[src/rtl/piso_tx_arbiter.sv]


module piso_tx_arbiter #(
   parameter int W   = 8,
   parameter int DIV = 4
) (
   input  logic         clk,
   input  logic         reset,
   input  logic         req0_valid,
   input  logic [W-1:0] req0_data,
   output logic         req0_ready,
   input  logic         req1_valid,
   input  logic [W-1:0] req1_data,
   output logic         req1_ready,
   output logic [W-1:0] sr_d,
   output logic         sr_load,
   output logic         sr_enable,
   output logic         frame,
   output logic         grant,
   output logic         busy
);

   localparam int BW = $clog2(W);
   localparam int DW = (DIV > 1) ? $clog2(DIV) : 1;
   localparam logic [BW-1:0] BIT_LAST = BW'(W - 1);
   localparam logic [DW-1:0] DIV_LAST = DW'(DIV - 1);

   typedef enum logic [1:0] {IDLE, LOAD, SHIFT, GAP} state_t;

   state_t        state, state_next;
   logic [BW-1:0] bit_cnt;
   logic [DW-1:0] div_cnt;
   logic          prio;
   logic          grant_q;
   logic          any_valid;
   logic          winner;
   logic          div_wrap;

   always_comb begin
      any_valid = req0_valid | req1_valid;
      winner    = (req0_valid & req1_valid) ? prio : req1_valid;
      div_wrap  = (div_cnt == DIV_LAST);
   end

   always_ff @(posedge clk) begin
      if (reset)
         state <= IDLE;
      else
         state <= state_next;
   end

   // The last bit is held for a full DIV period without a trailing enable.
   always_comb begin
      state_next = state;
      sr_load    = 1'b0;
      sr_enable  = 1'b0;
      sr_d       = '0;
      req0_ready = 1'b0;
      req1_ready = 1'b0;
      frame      = 1'b0;
      case (state)
         IDLE: begin
            if (any_valid)
               state_next = LOAD;
         end
         LOAD: begin
            sr_load    = 1'b1;
            sr_d       = grant_q ? req1_data : req0_data;
            req0_ready = ~grant_q;
            req1_ready = grant_q;
            state_next = SHIFT;
         end
         SHIFT: begin
            frame = 1'b1;
            if (div_wrap) begin
               if (bit_cnt == BIT_LAST)
                  state_next = GAP;
               else
                  sr_enable = 1'b1;
            end
         end
         GAP: begin
            state_next = IDLE;
         end
         default: begin
            state_next = IDLE;
         end
      endcase
   end

   assign busy  = (state != IDLE);
   assign grant = grant_q;

   // Arbitration is decided once per frame in IDLE; counters restart on every LOAD.
   always_ff @(posedge clk) begin
      if (reset) begin
         bit_cnt <= '0;
         div_cnt <= '0;
         prio    <= 1'b0;
         grant_q <= 1'b0;
      end else begin
         case (state)
            IDLE: begin
               if (any_valid) begin
                  grant_q <= winner;
                  prio    <= ~winner;
               end
            end
            LOAD: begin
               bit_cnt <= '0;
               div_cnt <= '0;
            end
            SHIFT: begin
               if (div_wrap) begin
                  div_cnt <= '0;
                  if (bit_cnt != BIT_LAST)
                     bit_cnt <= bit_cnt + BW'(1);
               end else begin
                  div_cnt <= div_cnt + DW'(1);
               end
            end
            default: begin
            end
         endcase
      end
   end

endmodule

[config.mk]
export PLATFORM = asap7
export DESIGN_NAME = piso_tx_arbiter
export DESIGN_NICKNAME = d
export VERILOG_FILES = /design/src/rtl/piso_tx_arbiter.sv
export SDC_FILE = /design/constraint.sdc
export NUM_CORES = 1
export LEC_CHECK = 0
export BUFFER_PORTS_ARGS = -buffer_cell BUFx2_ASAP7_75t_R
export CORE_MARGIN = 1.5
export CORE_UTILIZATION = 45
export CORNER = TC
export CTS_BUF_LIST = BUFx8_ASAP7_75t_R
export CTS_CLUSTER_SIZE = 10
export DETAILED_ROUTE_END_ITERATION = 8
export PLACE_DENSITY_LB_ADDON = 0.1
export SETUP_SLACK_MARGIN = 2.0
export SLEW_MARGIN = 10
export SYNTH_ARGS = -nofsm -noshare
export SYNTH_HDL_FRONTEND = slang
export SYNTH_SLANG_ARGS = --single-unit
[constraint.sdc]
# times in ps, capacitances in fF
create_clock -name clk -period 280 [get_ports clk]
set_input_delay 56 -clock clk [delete_from_list [all_inputs] [get_ports clk]]
set_output_delay 56 -clock clk [all_outputs]
set_load 2 [all_outputs]
**Word level (Yosys, flattened, before mapping)**

Index checks and enable logic that the tools add are counted.

- Word-level logic and storage cells: 46
- Output and inout port bits: 15
- Input port bits: 20
- Flip-flop bits (word level): 9

- Reductions and logical operators: 6
- Equality and inequality tests: 10
- Multiplexer cells: 19
- Add/subtract/negate cells: 2
- Bitwise operators: 4

Operator list:

| kind | count |
|---|---|
| 8-bit 2-to-1 mux | 2 |
| 1-bit 2-to-1 mux | 8 |
| 2-bit 2-to-1 mux | 4 |
| 2-bit != test, second input constant | 4 |
| 2-bit case mux with 4 select lines | 1 |
| 2-bit == test, second input constant | 3 |
| 3-bit 2-to-1 mux | 2 |
| 3-bit case mux with 2 select lines | 1 |
| 3-bit AND reduction | 2 |
| 2-bit case mux with 2 select lines | 1 |
| 2-bit nonzero test | 2 |
| 3-bit by 1-bit adder with 3-bit output, second input constant | 1 |
| 3-bit == test, second input constant | 1 |
| 3-bit != test, second input constant | 1 |
| 2-bit by 1-bit adder with 2-bit output, second input constant | 1 |
| 2-bit by 1-bit == test with 1-bit output, second input constant | 1 |
| 2-bit logical NOT | 1 |
| 1-bit inverter | 2 |
| 2-bit AND reduction | 1 |
| 1-bit bitwise AND | 1 |
| 1-bit bitwise OR | 1 |

**Longest topological paths before layout**

Gate-level depths: netlist of the first run.

- Depth after elaboration: 4
- Mapped depth: 6
- Mapped depth without buffers: 4

**Least setup slack after synthesis of the first run**

Ideal clock, no wire load.

- Path type: reg2out
- Start: reg state[0]
- End: out sr_d[0]
- Setup slack: 44.4 ps
- Path buffers: 1
- Data required time: 224.0 ps
- Arrival time: 179.6 ps
- Stages on the path, launching flop included: 5
- Path through: DFFHQNx1 > INVx1 > AND2x2 > BUFx3 > AND2x2

- Cells in the longest elaborated chain, start to end: 2

RTL lines:

| item | RTL line | RTL |
|---|---|---|
| from (decl) | 30 | `state_t state, state_next;` |
| from (signal assigned) | 49 | `state <= state_next;` |
| 2-bit by 1-bit == test with 1-bit output | 61 | `case (state)` |
| 8-bit 2-to-1 mux | 61 |  |
| to (decl) | 15 | `output logic [W-1:0] sr_d,` |

No other way between the ends.

**Final worst setup path of the first run**

- Start: reg grant_q (netlist: grant)
- End: out sr_d[5]

- Cells in the longest elaborated chain, start to end: 2

RTL lines:

| item | RTL line | RTL |
|---|---|---|
| from (decl) | 34 | `logic grant_q;` |
| from (signal assigned) | 105 | `grant_q <= winner;` |
| 8-bit 2-to-1 mux | 68 | `sr_d = grant_q ? req1_data : req0_data;` |
| 8-bit 2-to-1 mux | 61 |  |

No other way between the ends.

==> results of run 1 <==
==> power groups by stage <==
| stage | logic (mW) | clock network (mW) | registers (mW) |
|---|---|---|---|
| 4_1_cts | 0.0437 | 0.0521 | 0.0452 |
| 3_3_place_gp | 0.0415 | 0 | 0.0460 |
| 5_1_grt | 0.0460 | 0.0540 | 0.0453 |
| 2_1_floorplan | 0.0315 | 0 | 0.0447 |
| 3_5_place_dp | 0.0417 | 0 | 0.0461 |
| 6_report | 0.0439 | 0.0518 | 0.0451 |
==> metal layers <==
layer / track usage / wire length, um / vias up / share of wire
M7: 0 / 0 / - / 0
M6: 0 / 0 / 0 / 0
M5: 0.0217 / 14 / 0 / 0.062
M4: 0.0256 / 25 / 16 / 0.11
M3: 0.0881 / 90 / 50 / 0.40
M2: 0.111 / 95 / 407 / 0.42
M1: - / - / 350 / -
==> final cells by class <==
class / instances / area, sq um
clock buffer: 3 / 0.525
clock inverter: 1 / 0.0437
fill: 126 / 6.31
inverter: 10 / 0.496
multi-input combinational: 59 / 5.89
sequential: 9 / 2.65
tap: 32 / 0.933
timing repair buffer: 39 / 2.97
==> flip-flops by register name, summed over array words and instances, names as in the netlist <==
| signal | cells |
|---|---|
| prio | 1 |
| div_cnt | 2 |
| bit_cnt | 3 |
| grant | 1 |
| state | 2 |
==> timing repair <==
item	in CTS	in global routing
endpoints found under the setup margin	9	9
resized for setup	3	0
setup buffers	2	1
==> worst max-delay path, stage by stage, from the launching register on <==
cell and delay [ps]:
DFFHQNx2_ASAP7_75t_R 66, BUFx3_ASAP7_75t_R 27, AND2x2_ASAP7_75t_R 20, AO21x1_ASAP7_75t_R 21
AND2x2_ASAP7_75t_R 19, BUFx2_ASAP7_75t_R 21
==> Yosys cell counts (all sizes together), types with 2 or more instances <==
cell / number
AND2: 19
AO21: 12
DFFHQN: 9
INV: 10
AOI21: 3
AND3: 2
NOR2: 2
BUF: 5
OR3: 4
OA21: 4
AND4: 2
OA211: 3
NAND2: 3
==> final timing paths <==
path / startpoint / endpoint / slack (ps) / cells after the start
hold reg to reg: bit_cnt[2]$_SDFFE_PP0P_ / bit_cnt[2]$_SDFFE_PP0P_ / 63 / 1
setup / recovery: grant$_SDFFE_PP0P_ / sr_d[5] / 7 / 5
setup reg to reg: div_cnt[0]$_SDFFE_PP0P_ / bit_cnt[1]$_SDFFE_PP0P_ / 87 / 4
hold / removal: reset / bit_cnt[0]$_SDFFE_PP0P_ / 34 / 2
==> cell families after synthesis <==
group	after synthesis
flops	9
buf+inv	15
fa+ha+maj	1
simple gates	34
compound gates	23
xor+xnor	1
==> through the flow <==
| stage | hold WS [ps] | cell area [sq um] | total power, mW | worst slack [ps] | util |
|---|---|---|---|---|---|
| after global routing | 34.8 | 13.5 | 0.145 | 1.03 | 0.682 |
| after detailed placement | 62.1 | 12.6 | 0.0878 | 38.7 | 0.635 |
| after floorplan | 59.7 | 9.55 | 0.0762 | 44.4 | - |
| after global placement | 62.8 | 12.6 | 0.0875 | 43.3 | 0.635 |
| final | 33.9 | 13.5 | 0.141 | 6.85 | 0.682 |
| after CTS | 34.0 | 13.4 | 0.141 | 5.53 | 0.677 |
==> impl_metrics.toml, run 1 <==
[critical_path]
critical_path.endpoint_type = "output port"
worst-endpoint-required_ps = 224
worst-path-max-fanout = 4
crit_arrival_ps = 217
critical_path_class = "reg2out"
crit_path_start_kind = "flip-flop"

[run]
timing.max_cap.violations = 0

[synthesis]
synthAdderAreaFrac = 0.0137
xor_and_xnor_area_share_after_synthesis = 0.0168
netlist_instances = 83
seq_total_area_yosys = 0.275
synth_top_area_share = 0.275
postSynthAreaPerCell_sq_um = 0.115
netlist_area_sq_um = 9.55
ys_ff_latch = 9
yosysUniqueCellTypes = 22
ys.warnings.count = 1
number_of_nets_produced_by_synthesis = 103
synth_simple_gate_area_share = 0.342
dominant_combinational_cell_family_by_area_after_synthesis = "simple AND/OR/NAND/NOR gates"
synth.area.top_cells = "DFFHQNx1_ASAP7_75t_R, AND2x2_ASAP7_75t_R, AO21x1_ASAP7_75t_R, OA21x2_ASAP7_75t_R, INVx1_ASAP7_75t_R"
synthArstFlopShare = 0
synth_largest_area_cell = "DFFHQNx1_ASAP7_75t_R"
synth-compound-area-share = 0.244
synth_top_flop_cell = "DFFHQNx1_ASAP7_75t_R"

[timing]
setup_violation_total_in_the_final_timing_report = 0
finalMaxSlewViolations = 0
fraction_of_the_cycle_the_final_worst_path_needs = 0.976
clock-skew-final_ps = 0.772
timing.slew.headroom = 0.841
grt_setup_unrepaired = "yes"
finalHoldViolations = 0
final.min_clock_period_ps = 273
max_slew.worst_pin.slew_ps = 50.8
setup_tns_ps = 0
max_freq_ghz = 3.66

[power]
pwr-share-seq = 0.320
p_sw_mw = 0.0367
p_clk_frac = 0.368
vdd.ir_drop.worst_mv = 3.39
power.share.switching = 0.261
power_leakage_nw = 12.8
powerDensity_nw_per_um2 = 10400
power.combinational.fraction = 0.312
power_report.internal_total_mw = 0.104

[cts]
sinks_on_the_clock_net = 9
cts_max_path_buffers = 2
clkTransAtPathRegs_ps = 11
tritoncts = "built"
cts_hold_repair.buffers = 0
tritoncts.num_buffers = 3
clockRootBuffer = "BUFx8_ASAP7_75t_R"
insertion_delay_ps = 42
htree_num_levels = 1

[final_layout]
number_of_nets_in_the_layout = 142
post_route_cells_drive_above_1_share = 0.636
antenna_cells = 0
final_cell_count_without_fillers = 153
most-common-layout-cells = "BUFx2_ASAP7_75t_R, AND2x2_ASAP7_75t_R, AO21x1_ASAP7_75t_R"
commonest_non_fill_non_tap_cell_in_the_layout = "BUFx2_ASAP7_75t_R"
area.growth.synth_to_final_pct = 41.5

[grt]
grtUsageTotal = 0.0499
grt_pass1_vias = 814
grt_remaining_overflow = 0
grt_max_degree = 13
grt_pass1_wl_um = 370

[routing]
routed_wirelength_um = 225
drt-vias-per-instance = 5.38
detail-route-antenna-nets = 0
drtPass1Iterations = 2
routed-via-count = 823
average_wire_per_standard_cell_um = 1.47
dr.first_iter.drc_count = 27
number_of_design_rule_violations_left_after_detail_routing = 0

[die]
coreArea_sq_um = 19.8
rows = 16
fp.dieArea_sq_um = 57.9
top_level_ports = 35
die_w_um = 7.61
die_y_um = 7.61
initial_utilization = 0.482

[placed_design]
dpl.hpwl_um = 190
port_buffers = 34
gp_congestion = 0.484
dp_cells = 146

[hold_path]
min-delay-path-class = "in2reg"

[run_status]
run_status = "finished, final reports clean"
Note: power is estimated with default switching activity, not from simulation.
==> inputs of run 2 (changes only) <==
Settings changed: MAX_ROUTING_LAYER set to M5.
==> run 2 against run 1 <==
Against the previous run: first-iteration DRC count is 41% lower; fmax is 0.20% lower; critical path type unchanged; highest routed layer unchanged; die area stayed put.
==> impl_metrics.toml, run 2 (synthesis gave the netlist of run 1 again) <==
[run_status]
run_status = "finished, final reports clean"

[critical_path]
critical_path_class = "reg2out"
r2r_start = "div_cnt[0]$_SDFFE_PP0P_"
worst-path-max-fanout = 5
crit_arrival_ps = 218
worstRegToRegCells = 4
reg2reg_slack_ps = 86
worst-endpoint-required_ps = 224
cp_dominant_cell_by_count = "AND2x2_ASAP7_75t_R"
cp-endpoint = "sr_d[1]"
cp_cell_sequence = "BUFx3 -> AND2x2 -> AO21x1 -> AND2x2 -> BUFx2"
cpPeakStageDelay_ps = 69
worst_path_dominant_cell_family = "flip-flops"
ff_to_ff_end = "bit_cnt[1]$_SDFFE_PP0P_"
critical_path.endpoint_type = "output port"
crit_path_start_kind = "flip-flop"
critical_path_buf_inv_count = 2
worst_setup_path_startpoint = "grant$_SDFFE_PP0P_"
critical_path_cell_count = 5
slowest_stage = "DFFHQNx2_ASAP7_75t_R"

[grt]
grt_pass1_vias = 812
grtUsagem3 = 0.0886
m2_usage_in_global_routing = 0.117
grt_remaining_overflow = 0
grt-busiest-layer = "M2"
grtUsageTotal = 0.0650
use_m4 = 0.0199
grt_max_degree = 13
grt_pass1_wl_um = 374

[power]
vdd.ir_drop.worst_mv = 4.43
power_leakage_nw = 13.6
total_power_mw = 0.145
powerDensity_nw_per_um2 = 10400

[cts]
insertion_delay_ps = 42
tritoncts.num_buffers = 3
clkTransAtPathRegs_ps = 12
clockRootBuffer = "BUFx8_ASAP7_75t_R"
cts_max_path_buffers = 2
htree_num_levels = 1
tritoncts = "built"
sinks_on_the_clock_net = 9

[final_layout]
area.growth.synth_to_final_pct = 45.6
largest_register = "bit_cnt"
registers_with_the_most_flip_flops = "bit_cnt: 3 flops, div_cnt: 2 flops, state: 2 flops"
fin_area_sq_um = 13.9
fill_cells = 129
most-common-layout-cells = "BUFx2_ASAP7_75t_R, AND2x2_ASAP7_75t_R, AO21x1_ASAP7_75t_R"
antenna_cells = 0
commonest_non_fill_non_tap_cell_in_the_layout = "BUFx2_ASAP7_75t_R"
largest_register_ff_count = 3
post_route_cells_drive_above_1_share = 0.653
number_of_nets_in_the_layout = 145
final_cell_count_without_fillers = 156

[placed_design]
gp_congestion = 0.517
dp_cells = 146
dpl-instance-area_sq_um = 12.6
dpl.hpwl_um = 191
port_buffers = 34

[timing]
fraction_of_the_cycle_the_final_worst_path_needs = 0.978
final.min_clock_period_ps = 274
setup_tns_ps = 0
grt_setup_unrepaired = "no"
finalHoldViolations = 0
finalMaxSlewViolations = 0
max_freq_ghz = 3.65
clock-skew-final_ps = 1.75
timing.slew.headroom = 0.844
max_slew.worst_pin.slew_ps = 50.0
fin_worst_hold_slack_ps = 32.6
setup_violation_total_in_the_final_timing_report = 0

[die]
initial_utilization = 0.482
fp.dieArea_sq_um = 57.9
rows = 16
die_w_um = 7.61
coreArea_sq_um = 19.8
die_y_um = 7.61
top_level_ports = 35

[routing]
number_of_design_rule_violations_left_after_detail_routing = 0
m2_length_um = 97
dr.first_iter.drc_count = 16
routed_wirelength_um = 229
routed-via-count = 828
detail-route-antenna-nets = 0
m4_wirelength_um = 23
drtPass1Iterations = 2
drt-vias-per-instance = 5.31
route.m3.wl_um = 94
average_wire_per_standard_cell_um = 1.47

[hold_path]
min-delay-path-class = "in2reg"
hp-start = "reset"

[run]
timing.max_cap.violations = 0
-- run 2: how the worst min path moves through the flow --
stage	to	cells after the start
after floorplan	bit_cnt[2]$_SDFFE_PP0P_	1
after global routing	bit_cnt[0]$_SDFFE_PP0P_	2
final	bit_cnt[0]$_SDFFE_PP0P_	2
after global placement	bit_cnt[2]$_SDFFE_PP0P_	1
after detailed placement	bit_cnt[2]$_SDFFE_PP0P_	1
after CTS	bit_cnt[0]$_SDFFE_PP0P_	2
-- run 2: power breakdown --
group / internal (mW) / leakage (nW) / switching, mW
sequential: 0.0420 / 2.11 / 0.00311
clock: 0.0371 / 0.767 / 0.0158
combinational: 0.0274 / 10.7 / 0.0194
-- run 2: layout make-up --
| class | count | area [sq um] | area share |
|---|---|---|---|
| well taps | 32 | 0.933 | 0.0671 |
| multi-input cells | 59 | 5.95 | 0.428 |
| repair buffers | 42 | 3.30 | 0.237 |
| clock inverters | 1 | 0.0583 | 0.00419 |
| clock buffers | 3 | 0.525 | 0.0377 |
| flip-flops and latches | 9 | 2.65 | 0.191 |
| inverters | 10 | 0.496 | 0.0356 |
-- run 2: worst reg2reg max path: stages, from the launching register on --
cell and delay, ps:
DFFHQNx1_ASAP7_75t_R 68, NOR2x1_ASAP7_75t_R 25, AND4x2_ASAP7_75t_R 33, NAND3x2_ASAP7_75t_R 22
AND4x2_ASAP7_75t_R 36
-- run 2: routing by layer --
| metal | part of all wire | up-vias |
|---|---|---|
| M1 | - | 356 |
| M2 | 0.42 | 403 |
| M3 | 0.41 | 56 |
| M4 | 0.10 | 13 |
| M5 | 0.061 | 0 |
| M6 | 0 | 0 |
| M7 | 0 | - |
-- run 2: per-stage QoR --
step	worst slack [ps]	util
floorplan	44.4	-
global placement	43.3	0.635
detailed placement	39.3	0.635
CTS	3.03	0.678
global route	2.17	0.701
finish	6.30	0.701
-- run 2: repair_timing --
item,CTS,global route
setup buffers,2,4
gates resized for setup,3,2
endpoints found under the setup margin,9,9
hold buffers,0,0
==> inputs of run 3 (changes only) <==
Settings changed: CELL_PAD_IN_SITES_DETAIL_PLACEMENT set to 0, CELL_PAD_IN_SITES_GLOBAL_PLACEMENT set to 1, CORE_ASPECT_RATIO set to 1.4, CORE_UTILIZATION 45 to 38.
Clock period 280 ps to 340 ps, I/O delays scaled along.
==> run 3 against run 2 <==
Against the previous run: cell count rose by 1.9%; worst hold slack better by 13 ps; routed wire length down 3.9%; utilization decreased by 14 points; flip-flop and latch count stayed put; via count shrank 0.48%; power decreased by 22%; sequential power is 17% lower; register-to-register slack better by 50 ps; clock power is 19% lower; non-clock buffer count fell by 7; highest routed layer unchanged.
==> impl_metrics.toml, run 3 (synthesis gave the netlist of run 1 again) <==
[grt]
grt_pass1_wl_um = 355
grtUsageTotal = 0.0570
grt_max_degree = 13
grt_pass1_vias = 800
grt_remaining_overflow = 0

[routing]
number_of_design_rule_violations_left_after_detail_routing = 0
m4_wirelength_um = 26
route.m3.wl_um = 93
routed_wirelength_um = 220
average_wire_per_standard_cell_um = 1.38
drt-vias-per-instance = 5.18
detail-route-antenna-nets = 0
dr.first_iter.drc_count = 2
m2_length_um = 88
drtPass1Iterations = 3
routed-via-count = 824

[power]
p_sw_mw = 0.0296
p_clk_frac = 0.376
total_power_mw = 0.113
power.share.switching = 0.262
power.combinational.fraction = 0.294
power_report.internal_total_mw = 0.0837
vdd.ir_drop.worst_mv = 2.60
power_leakage_nw = 11.9
powerDensity_nw_per_um2 = 8490
pwr-share-seq = 0.330

[critical_path]
worst-endpoint-required_ps = 272
cpPeakStageDelay_ps = 78
critical_path.endpoint_type = "output port"
worst-path-max-fanout = 11
crit_arrival_ps = 238
worst_setup_path_startpoint = "grant$_SDFFE_PP0P_"
slowest_stage = "DFFHQNx1_ASAP7_75t_R"
critical_path_buf_inv_count = 2
worst_path_dominant_cell_family = "flip-flops"
r2r_start = "state[1]$_SDFFE_PP0P_"
ff_to_ff_end = "bit_cnt[1]$_SDFFE_PP0P_"
cp_cell_sequence = "INVx1 -> AO21x1 -> AND2x2 -> BUFx2"
reg2reg_slack_ps = 136
worstRegToRegCells = 4
crit_path_start_kind = "flip-flop"
critical_path_class = "reg2out"

[timing]
fraction_of_the_cycle_the_final_worst_path_needs = 0.901
setup_violation_total_in_the_final_timing_report = 0
finalHoldViolations = 0
max_slew.worst_pin.slew_ps = 85.0
timing.slew.headroom = 0.734
setup_slack_ps = 33.7
finalMaxSlewViolations = 0
max_freq_ghz = 3.26
final.min_clock_period_ps = 306
clock-skew-final_ps = 0.934
setup_tns_ps = 0
grt_setup_unrepaired = "no"

[die]
initial_utilization = 0.400
coreArea_sq_um = 23.9
die_w_um = 7.24
top_level_ports = 35
fp.dieArea_sq_um = 64.6
die_y_um = 8.93
rows = 21

[cts]
post_cts_resize_count = 0
clockRootBuffer = "BUFx8_ASAP7_75t_R"
cts_max_path_buffers = 2
htree_num_levels = 1
sinks_on_the_clock_net = 9
cts_hold_repair.buffers = 0
tritoncts.num_buffers = 3
postCtsSetupRepairBufs = 0
clkTransAtPathRegs_ps = 11
insertion_delay_ps = 42
tritoncts = "built"

[final_layout]
number_of_nets_in_the_layout = 138
antenna_cells = 0
commonest_non_fill_non_tap_cell_in_the_layout = "BUFx2_ASAP7_75t_R"
registers_with_the_most_flip_flops = "bit_cnt: 3 flops, div_cnt: 2 flops, state: 2 flops"
most-common-layout-cells = "BUFx2_ASAP7_75t_R, AND2x2_ASAP7_75t_R, AO21x1_ASAP7_75t_R"
area.growth.synth_to_final_pct = 39.8
largest_register_ff_count = 3
largest_register = "bit_cnt"
fill_cells = 119
post_route_cells_drive_above_1_share = 0.598

[placed_design]
place_worst_setup_slack_ps = 75.5
port_buffers = 34
dpl.hpwl_um = 184
gp_congestion = 0.552

[hold_path]
min-delay-path-class = "in2reg"
hp-start = "reset"
worst_hold_path.num_cells = 2
min_to = "grant$_SDFFE_PP0P_"

[run]
timing.max_cap.violations = 0

[run_status]
run_status = "finished, final reports clean"
run 3: stage by stage:
step	hold WS, ps	std cells	utilization	cell area, sq um
after global placement	63.7	155	0.535	12.8
after CTS	45.5	159	0.559	13.4
after global routing	46.7	159	0.559	13.4
final	45.6	159	0.559	13.4
after detailed placement	63.9	155	0.535	12.8
after floorplan	59.7	83	-	9.55
run 3: worst max path at each step:
| stage | to | depth (start not counted) |
|---|---|---|
| global route | sr_d[6] | 4 |
| CTS | sr_d[7] | 4 |
| floorplan | sr_d[0] | 4 |
| finish | sr_d[5] | 4 |
| detailed placement | sr_d[7] | 4 |
| global placement | sr_d[7] | 4 |
run 3: power groups by stage:
| stage | Sequential [mW] | Clock (mW) | Combinational, mW |
|---|---|---|---|
| 2_1_floorplan | 0.0368 | 0 | 0.0259 |
| 3_3_place_gp | 0.0381 | 0 | 0.0336 |
| 3_5_place_dp | 0.0382 | 0 | 0.0336 |
| 4_1_cts | 0.0374 | 0.0432 | 0.0336 |
| 5_1_grt | 0.0377 | 0.0447 | 0.0351 |
| 6_report | 0.0374 | 0.0427 | 0.0333 |
run 3: layout make-up:
class,instances,area (sq um),area share
Timing Repair Buffer,35,2.57,0.192
Multi-Input combinational cell,59,5.89,0.441
Sequential cell,9,2.62,0.197
Inverter,10,0.481,0.0360
Tap cell,42,1.22,0.0917
Clock inverter,1,0.0437,0.00328
Clock buffer,3,0.525,0.0393
run 3: worst reg2reg max path, delay by kind of cell (launching register included):
kind / cells / stage delay, ps
buffers and inverters: 1 / 21
flip-flops: 1 / 85
AND/OR/NAND/NOR: 3 / 87
run 3: metal layers:
layer / global-route usage / part of all wire
M6: - / 0
M3: 0.0763 / 0.42
M7: - / 0
M4: 0.0191 / 0.12
M2: 0.0956 / 0.40
M5: 0.0253 / 0.055
